### src/rtl/pc_sequencer.sv
// Fetch/execute sequencer for the 9-bit CPU: owns pc and ir and holds the core on the dmem handshake.
// Optional retired-instruction counter is built when PC_SEQ_PERF_EN is defined.
module pc_sequencer #(
    parameter int PC_W = 10
) (
    input  logic            clk,
    input  logic            reset,
    input  logic            start,
    input  logic [PC_W-1:0] start_addr,
    input  logic [8:0]      instr,
    input  logic            done_i,
    input  logic            mem_req_i,
    input  logic            br_take,
    input  logic [PC_W-1:0] br_target,
    output logic [PC_W-1:0] pc,
    output logic [8:0]      ir,
    output logic            instr_valid,
    output logic            dmem_req,
    input  logic            dmem_ack,
    output logic            busy,
    output logic            halted,
    output logic [15:0]     retire_cnt
);

    localparam logic [2:0] S_IDLE  = 3'd0;
    localparam logic [2:0] S_FETCH = 3'd1;
    localparam logic [2:0] S_EXEC  = 3'd2;
    localparam logic [2:0] S_MEM   = 3'd3;
    localparam logic [2:0] S_HALT  = 3'd4;

    logic [2:0] state;
    logic       launch;

    assign launch = start && (state == S_IDLE || state == S_HALT);

    always_ff @(posedge clk) begin
        if (reset) begin
            state    <= S_IDLE;
            pc       <= '0;
            ir       <= '0;
            dmem_req <= 1'b0;
        end else begin
            case (state)
                S_IDLE, S_HALT: begin
                    if (launch) begin
                        pc    <= start_addr;
                        state <= S_FETCH;
                    end
                end
                S_FETCH: begin
                    ir    <= instr;
                    state <= S_EXEC;
                end
                S_EXEC: begin
                    // done outranks a memory op, which outranks any branch
                    if (done_i) begin
                        state <= S_HALT;
                    end else if (mem_req_i) begin
                        dmem_req <= 1'b1;
                        state    <= S_MEM;
                    end else begin
                        pc    <= br_take ? br_target : pc + PC_W'(1);
                        state <= S_FETCH;
                    end
                end
                S_MEM: begin
                    if (dmem_ack) begin
                        dmem_req <= 1'b0;
                        pc       <= pc + PC_W'(1);
                        state    <= S_FETCH;
                    end
                end
                default: state <= S_IDLE;
            endcase
        end
    end

    assign instr_valid = (state == S_EXEC);
    assign busy        = (state == S_FETCH) || (state == S_EXEC) || (state == S_MEM);
    assign halted      = (state == S_HALT);

`ifdef PC_SEQ_PERF_EN
    logic        retire;
    logic [15:0] cnt;

    assign retire = (state == S_EXEC && !done_i && !mem_req_i) ||
                    (state == S_MEM && dmem_ack);

    always_ff @(posedge clk) begin
        if (reset || launch) begin
            cnt <= '0;
        end else if (retire && cnt != 16'hFFFF) begin
            cnt <= cnt + 16'd1;
        end
    end

    assign retire_cnt = cnt;
`else
    assign retire_cnt = '0;
`endif

endmodule

### config.mk
export PLATFORM = asap7
export DESIGN_NAME = pc_sequencer
export DESIGN_NICKNAME = d
export VERILOG_FILES = /design/src/rtl/pc_sequencer.sv
export SDC_FILE = /design/constraint.sdc
export NUM_CORES = 1
export LEC_CHECK = 0
export BUFFER_PORTS_ARGS = -buffer_cell BUFx2_ASAP7_75t_R
export CAP_MARGIN = 0
export CORE_ASPECT_RATIO = 1.2
export CORE_MARGIN = 2
export CORE_UTILIZATION = 50
export CORNER = TC
export CTS_BUF_LIST = BUFx8_ASAP7_75t_R
export CTS_CLUSTER_DIAMETER = 10
export DETAILED_ROUTE_END_ITERATION = 6
export PLACE_DENSITY = 0.83
export SLEW_MARGIN = 20
export SYNTH_ARGS = -nofsm -noshare
export SYNTH_HDL_FRONTEND = slang
export SYNTH_SLANG_ARGS = --single-unit
### constraint.sdc
# times in ps, capacitances in fF
create_clock -name clk -period 400 [get_ports clk]
set_input_delay 20 -clock clk [delete_from_list [all_inputs] [get_ports clk]]
set_output_delay 20 -clock clk [all_outputs]
set_load 10 [all_outputs]
==> results of run 1 <==
synth_stat cells:
cell / n
OAI21x1: 4
AO221x2: 1
OR4x1: 1
AND3x1: 7
AOI21x1: 1
DFFHQNx1: 23
BUFx6f: 2
XOR2x2: 1
NOR2x1: 6
AO32x1: 6
OA211x2: 18
NAND2x1: 15
OR2x4: 1
AOI211x1: 1
OR3x1: 11
AO21x1: 9
NOR3x1: 1
AND2x2: 4
TIELOx1: 1
AOI22x1: 6
BUFx3: 2
AO222x2: 1
OR4x2: 1
OR2x2: 3
OA21x2: 3
AOI221x1: 5
BUFx2: 23
INVx1: 30
AO221x1: 3
final timing paths:
kind | endpoint | slack (ps) | depth (start not counted)
setup / recovery | pc[3] | 95 | 5
hold / removal | state[2] | 4 | 3
setup reg to reg | pc[3] | 95 | 5
hold reg to reg | pc[9] | 64 | 1
state kept, by name, indices dropped and copies added (netlist names):
register	cells
pc	10
state	3
ir	9
dmem_req	1
through the flow:
step / cells / util / area, µm² / hold slack [ps]
floorplan: 205 / - / 22.9 / 25.1
global placement: 288 / 0.629 / 26.5 / 53.0
detailed placement: 288 / 0.629 / 26.5 / 53.3
CTS: 292 / 0.642 / 27.0 / 3.46
global route: 292 / 0.642 / 27.0 / 5.26
finish: 292 / 0.642 / 27.0 / 4.40
report_power, final:
part / internal [mW] / total, mW / switching [mW]
logic: 0.0262 / 0.0786 / 0.0524
registers: 0.0770 / 0.0842 / 0.00723
clock network: 0.0261 / 0.0469 / 0.0208
total: 0.129 / 0.210 / 0.0804
layer usage:
metal  GRT usage  wire length (µm)  up-vias  share of wire
M6             0                 0        0              0
M5        0.0240                37        0          0.068
M3         0.107               235      147           0.43
M4        0.0260                67       39           0.12
M7             0                 0        -              0
M2         0.120               205      905           0.38
M1             -                 -      734              -
worst max-delay path, cell delays in order (launching register included):
cell      delay [ps]
DFFHQNx1          66
INVx1             30
NAND2x1           73
AOI21x1           51
OA211x2           47
AO32x1            31
logic make-up after synthesis:
| kind of cell | Yosys count |
|---|---|
| compound gates | 58 |
| buf+inv | 57 |
| simple gates | 50 |
| flops | 23 |
| xor+xnor | 1 |
| other cells | 1 |
cell type report:
| type | count | share of cell area |
|---|---|---|
| clock buffer | 3 | 0.0194 |
| inverter | 30 | 0.0485 |
| sequential | 23 | 0.248 |
| tap | 52 | 0.0561 |
| multi-input combinational | 109 | 0.444 |
| tie | 16 | 0.0259 |
| clock inverter | 1 | 0.00162 |
| timing repair buffer | 58 | 0.156 |
==> impl_metrics.env, run 1 <==
export IMPL_clock_skew_ps=1.69
export IMPL_synthAdderAreaFrac=0
export IMPL_initial_utilization=0.528
export IMPL_root_buffer="BUFx8"
export IMPL_clk_latency_ps=45
export IMPL_critPathKind="flip-flop to flip-flop"
export IMPL_cp_max_fo=14
export IMPL_synth_avg_cell_area_um2=0.117
export IMPL_drtPass1Iterations=4
export IMPL_post_cts_setup_buffer_count=0
export IMPL_postLayoutSetupSlackWorst_ps=95.2
export IMPL_synth_compound_area_frac=0.330
export IMPL_ff_latch_area_um2=6.71
export IMPL_grt_ovfl_total=0
export IMPL_ctsHoldBuffers=0
export IMPL_multi_input_area_um2=12.0
export IMPL_portBuffers=58
export IMPL_endpoint_kind="flip-flop"
export IMPL_grt_util_all_layers=0.0566
export IMPL_drtAntennaViolNets=0
export IMPL_rsz0062_at_grt="false"
export IMPL_clk_pin_slew_ps=16
export IMPL_yosys_area_top_type="DFFHQNx1"
export IMPL_area_growth_pct=21.7
export IMPL_cap_violations=0
export IMPL_min_from="done_i"
export IMPL_p_total_mw=0.210
export IMPL_num_vias=1825
export IMPL_final_common_cell="BUFx2"
export IMPL_cts_path_max_buffers=2
export IMPL_viasPerCell=6.25
export IMPL_start_kind="flip-flop"
export IMPL_fmax_mhz=3280
export IMPL_gp_congestion=0.520
export IMPL_yosys_warnings=1
export IMPL_hold_viol=0
export IMPL_grt_pass1_wl_um=831
export IMPL_dieArea_um2=114
export IMPL_drtIter0Drc=31
export IMPL_post_route_period_util=0.762
export IMPL_relSlewSlack=0.533
export IMPL_powerDensity_nw_per_um2=7760
export IMPL_synth_xor_area_frac=0.00722
export IMPL_synthSimpleGateAreaFrac=0.204
export IMPL_drc=0
export IMPL_synth_cell_types=29
export IMPL_tightest_slew_ps=149
export IMPL_cts_resized=0
export IMPL_std_cell_rows=26
export IMPL_critPathRequiredTime_ps=441
export IMPL_htreeDepth=1
export IMPL_ys_top_cells_by_area="DFFHQNx1, OA211x2, BUFx2"
export IMPL_status="completed"
export IMPL_grt_pass1_vias=1723
export IMPL_netlist_area_um2=22.2
export IMPL_n_antenna_cell=0
export IMPL_period_minus_slack_ps=305
export IMPL_synth_seq_cells=23
export IMPL_rr_startpoint="state[1]"
export IMPL_postSynthCellCount=190
export IMPL_hp_class="primary input to flip-flop"
export IMPL_cts_tree="done"
export IMPL_core_um2=42.1
export IMPL_numCtsBuffers=3
export IMPL_clock_sinks=23
export IMPL_boundaryPins=75
export IMPL_synth_seq_area_share=0.302
export IMPL_die_h_um=11.3
export IMPL_wl_per_cell_um=1.87
export IMPL_fill_cells=258
export IMPL_die_w_um=10.1
export IMPL_fin_nets=277
export IMPL_synth_top_area_frac=0.302
export IMPL_finalSetupViolCount=0
export IMPL_final_max_slew_viol_count=0
export IMPL_ir_drop_mv=1.84
export IMPL_grt_max_degree=20
export IMPL_critPathArrivalTime_ps=346
export IMPL_place_hpwl_um=452
export IMPL_p_leak_nw=21.3
export IMPL_wirelength_um=546
export IMPL_tns_ps=0
export IMPL_drive_above_1_share=0.392
export IMPL_crit_start="state[1]"
export IMPL_synth_comb_area_leader="compound AO/OA/AOI/OAI gates"
export IMPL_post_place_ws_ps=103
export IMPL_final_cell_mix="BUFx2, INVx1, DFFHQNx1"
Note: power is estimated with default switching activity, not from simulation.
==> inputs of run 2 (changes only) <==
- CORE_UTILIZATION: 50 -> 45
- PLACE_DENSITY: 0.83 -> 0.79
- clock period: 400 -> 250 ps (I/O delays scaled with it)
==> impl_metrics.env, run 2 (same netlist as run 1, synthesis figures left out) <==
export IMPL_status="completed"
export IMPL_cp_cell_sequence="BUFx3 -> AND2x2 -> AND3x4 -> AO222x2 -> AO221x1 -> OA211x2"
export IMPL_initial_utilization=0.482
export IMPL_relSlewSlack=0.802
export IMPL_ir_drop_mv=3.31
export IMPL_largest_register_ffs=10
export IMPL_hold_viol=0
export IMPL_grt_pass1_vias=1901
export IMPL_finalSetupViolCount=0
export IMPL_root_buffer="BUFx8"
export IMPL_route_m4_wl_um=59
export IMPL_drive_above_1_share=0.481
export IMPL_postLayoutCellArea_um2=30.0
export IMPL_grt_util_all_layers=0.0589
export IMPL_clock_sinks=23
export IMPL_p_leak_nw=26.3
export IMPL_dieArea_um2=122
export IMPL_cp_max_fo=4
export IMPL_hp_class="primary input to flip-flop"
export IMPL_wirelength_um=595
export IMPL_m2_length_um=213
export IMPL_rsz0062_at_grt="false"
export IMPL_slowest_stage="DFFHQNx1"
export IMPL_place_area_um2=28.2
export IMPL_clk_latency_ps=46
export IMPL_tightest_slew_ps=63.5
export IMPL_dpl_cell_count=306
export IMPL_powerDensity_nw_per_um2=11700
export IMPL_dr_wl_m3_um=277
export IMPL_start_kind="flip-flop"
export IMPL_post_route_period_util=0.968
export IMPL_critPathRequiredTime_ps=293
export IMPL_period_minus_slack_ps=242
export IMPL_n_antenna_cell=0
export IMPL_combPwrFrac=0.409
export IMPL_die_w_um=10.4
export IMPL_drtAntennaViolNets=0
export IMPL_cap_violations=0
export IMPL_cts_path_max_buffers=2
export IMPL_final_cell_mix="BUFx2, INVx1, DFFHQNx1"
export IMPL_grt_pass1_wl_um=932
export IMPL_drtIter0Drc=35
export IMPL_p_total_mw=0.351
export IMPL_final_common_cell="BUFx2"
export IMPL_final_cells=324
export IMPL_num_vias=1949
export IMPL_p_switching_mw=0.135
export IMPL_final_max_slew_viol_count=0
export IMPL_area_growth_pct=35.3
export IMPL_htreeDepth=1
export IMPL_drc=0
export IMPL_gp_congestion=0.526
export IMPL_reg_top3="pc x10, ir x9, state x3"
export IMPL_fin_nets=307
export IMPL_clock_skew_ps=2.39
export IMPL_sw_frac_of_total=0.384
export IMPL_place_hpwl_um=487
export IMPL_numCtsBuffers=3
export IMPL_drtPass1Iterations=3
export IMPL_clkPwrFrac=0.222
export IMPL_endpoint_kind="flip-flop"
export IMPL_std_cell_rows=27
export IMPL_critPathKind="flip-flop to flip-flop"
export IMPL_portBuffers=58
export IMPL_grt_ovfl_total=0
export IMPL_slowest_delay_ps=55
export IMPL_critPathArrivalTime_ps=285
export IMPL_utilization=0.652
export IMPL_boundaryPins=75
export IMPL_power_internal_mw=0.216
export IMPL_cts_tree="done"
export IMPL_viasPerCell=6.02
export IMPL_fmax_mhz=4130
export IMPL_regMostFlops="pc"
export IMPL_grt_max_degree=19
export IMPL_wl_per_cell_um=1.84
export IMPL_hold_ws_ps=6.41
export IMPL_clk_pin_slew_ps=18
export IMPL_power_frac_seq=0.369
export IMPL_core_um2=46.1
export IMPL_die_h_um=11.7
run 2: cell types whose count changed in the layout (fill, tap and decap cells not counted):
cell,before,now
AND3x1,7,6
BUFx2,58,68
AO21x1,9,8
BUFx4f,0,1
NAND2x1,15,13
AND3x4,0,1
NAND2x2,0,2
BUFx6f,0,3
INVx1,31,29
INVx2,0,2
AO21x2,0,1
BUFx3,0,16
run 2: worst paths after layout:
check	cells after the start	end	from	slack (ps)
hold reg to reg	1	pc[9]	pc[9]	65
hold / removal	3	pc[4]	br_target[4]	6
setup reg to reg	6	pc[1]	state[0]	8
setup / recovery	6	pc[1]	state[0]	8
run 2: metal layers:
| metal | track usage | share of wire |
|---|---|---|
| M2 | 0.114 | 0.36 |
| M6 | 0 | 0 |
| M5 | 0.0274 | 0.076 |
| M7 | 0 | 0 |
| M4 | 0.0265 | 0.099 |
| M3 | 0.119 | 0.47 |
run 2: what timing repair did:
item	in CTS	in global routing
setup endpoints to repair	1	6
hold buffers	11	0
resized for setup	0	6
endpoints found under the hold margin	12	0
setup buffers	3	0
gates cloned	0	0
run 2: metrics by stage:
stage / TNS [ps] / worst slack, ps
final: 0 / 8.09
after global routing: 0 / 0.586
after CTS: 0 / 2.85
after detailed placement: 0 / 4.93
after global placement: 0 / 9.84
after floorplan: -4.30 / -4.30
run 2: area by class of cell:
| cell class | instances | area (µm²) |
|---|---|---|
| tie | 16 | 0.700 |
| tap | 54 | 1.57 |
| inverter | 30 | 1.33 |
| clock buffer | 3 | 0.525 |
| clock inverter | 1 | 0.0583 |
| fill | 283 | 16.0 |
| multi-input combinational | 109 | 12.2 |
| sequential | 23 | 6.71 |
| timing repair buffer | 88 | 6.91 |
run 2: power by group through the flow:
stage | logic (mW) | registers, mW | clock network [mW]
finish | 0.144 | 0.130 | 0.0780
global route | 0.149 | 0.130 | 0.0819
CTS | 0.143 | 0.130 | 0.0786
detailed placement | 0.139 | 0.134 | 0
global placement | 0.138 | 0.134 | 0
floorplan | 0.111 | 0.135 | 0
run 2: worst max-delay path, delay by kind of cell (launching register included):
family	cells	cell delay, ps
AO/OA/AOI/OAI	3	105
flip-flops	1	55
AND/OR/NAND/NOR	2	53
buffers and inverters	1	26
==> inputs of run 3 (changes only) <==
- BUFFER_PORTS_ARGS: -buffer_cell BUFx2_ASAP7_75t_R -> default
- CORE_UTILIZATION: 45 -> 50
- DONT_BUFFER_PORTS: default -> 1
- PLACE_DENSITY: 0.79 -> 0.68
- clock period: 250 -> 260 ps (I/O delays scaled with it)
==> impl_metrics.env, run 3 (same netlist as run 1, synthesis figures left out) <==
export IMPL_drc=0
export IMPL_cap_violations=0
export IMPL_critPathArrivalTime_ps=291
export IMPL_numCtsBuffers=3
export IMPL_place_hpwl_um=477
export IMPL_relSlewSlack=0.690
export IMPL_rrSetupSlack_ps=10
export IMPL_core_um2=42.1
export IMPL_final_cell_mix="BUFx2, INVx1, DFFHQNx1"
export IMPL_tns_ps=0
export IMPL_critPathRequiredTime_ps=301
export IMPL_clk_latency_ps=45
export IMPL_viasPerCell=6.53
export IMPL_area_growth_pct=22.2
export IMPL_wirelength_um=599
export IMPL_boundaryPins=75
export IMPL_endpoint_kind="flip-flop"
export IMPL_reg_top3="pc x10, ir x9, state x3"
export IMPL_critPathKind="flip-flop to flip-flop"
export IMPL_gp_congestion=0.519
export IMPL_powerDensity_nw_per_um2=12000
export IMPL_ir_drop_mv=2.90
export IMPL_cts_path_max_buffers=2
export IMPL_n_antenna_cell=0
export IMPL_post_route_period_util=0.960
export IMPL_p_leak_nw=22.8
export IMPL_die_w_um=10.1
export IMPL_clk_pin_slew_ps=16
export IMPL_num_vias=1875
export IMPL_regMostFlops="pc"
export IMPL_die_h_um=11.3
export IMPL_fin_nets=272
export IMPL_dieArea_um2=114
export IMPL_finalSetupViolCount=0
export IMPL_root_buffer="BUFx8"
export IMPL_period_minus_slack_ps=250
export IMPL_grt_max_degree=19
export IMPL_rsz0062_at_grt="false"
export IMPL_grt_ovfl_total=0
export IMPL_cp_max_fo=10
export IMPL_place_area_um2=24.1
export IMPL_fill_cells=245
export IMPL_grt_util_all_layers=0.0619
export IMPL_clock_sinks=23
export IMPL_tightest_slew_ps=99.1
export IMPL_hp_class="primary input to flip-flop"
export IMPL_final_max_slew_viol_count=0
export IMPL_hold_viol=1
export IMPL_dpl_cell_count=251
export IMPL_grt_pass1_wl_um=905
export IMPL_cts_tree="done"
export IMPL_htreeDepth=1
export IMPL_final_cells=287
export IMPL_violations="negative hold slack"
export IMPL_drtPass1Iterations=3
export IMPL_clock_skew_ps=1.65
export IMPL_final_common_cell="BUFx2"
export IMPL_hold_ws_ps=-0.270
export IMPL_drtIter0Drc=56
export IMPL_post_cts_setup_buffer_count=0
export IMPL_wl_per_cell_um=2.09
export IMPL_start_kind="flip-flop"
export IMPL_std_cell_rows=26
export IMPL_largest_register_ffs=10
export IMPL_status="finished with violations"
export IMPL_postLayoutCellArea_um2=27.1
export IMPL_drive_above_1_share=0.396
export IMPL_p_total_mw=0.325
export IMPL_drtAntennaViolNets=0
export IMPL_fmax_mhz=4000
export IMPL_initial_utilization=0.528
export IMPL_portBuffers=0
export IMPL_grt_pass1_vias=1808
-- run 3: changes by cell type in the layout (fill, tap and decap cells not counted), sizes merged --
cell	previous run	this run
BUF	91	56
-- run 3: power breakdown --
part	internal, mW	total (mW)	switching, mW
clock network	0.0401	0.0724	0.0323
logic	0.0417	0.127	0.0850
registers	0.118	0.125	0.00698
-- run 3: layout make-up --
cell class,count,area [µm²],share of cell area
clock buffers,3,0.525,0.0193
clock inverters,1,0.0437,0.00161
inverters,30,1.33,0.0489
multi-input cells,109,12.1,0.445
flip-flops and latches,23,6.72,0.248
well taps,52,1.52,0.0559
tie cells,16,0.700,0.0258
repair buffers,53,4.23,0.156
-- run 3: what timing repair did --
action / in CTS / in global routing
setup endpoints to repair: 0 / 8
resized for setup: 0 / 3
hold buffers: 31 / 1
hold endpoints to repair: 22 / 1
-- run 3: per-stage QoR --
stage | util | setup WS (ps) | hold WS, ps
floorplan | - | 5.70 | 18.1
global placement | 0.574 | 10.5 | 11.9
detailed placement | 0.574 | 4.26 | 11.9
CTS | 0.641 | 0.583 | 0.00834
global route | 0.645 | 3.28 | 0.158
finish | 0.645 | 10.3 | -0.270
-- run 3: worst max-delay path, cell delays in order, from the launching register on --
cell and delay (ps):
DFFHQNx1 68, BUFx3 29, AND3x1 45, NAND2x2 27
OA211x2 44, AO32x1 31
-- run 3: metal layers --
metal / up-vias / wire length [µm] / global-route usage / part of all wire
M7: - / 0 / 0 / 0
M6: 0 / 0 / 0 / 0
M5: 0 / 53 / 0.0295 / 0.088
M4: 45 / 69 / 0.0285 / 0.12
M3: 139 / 285 / 0.129 / 0.48
M2: 967 / 191 / 0.115 / 0.32
M1: 724 / - / - / -
-- run 3: final timing paths --
kind | end | cells past startpoint | from
worst max-delay path | pc[3] | 5 | state[2]
worst min-delay path | dmem_req | 3 | mem_req_i
worst max register to register | pc[3] | 5 | state[2]
worst min register to register | pc[9] | 1 | pc[9]
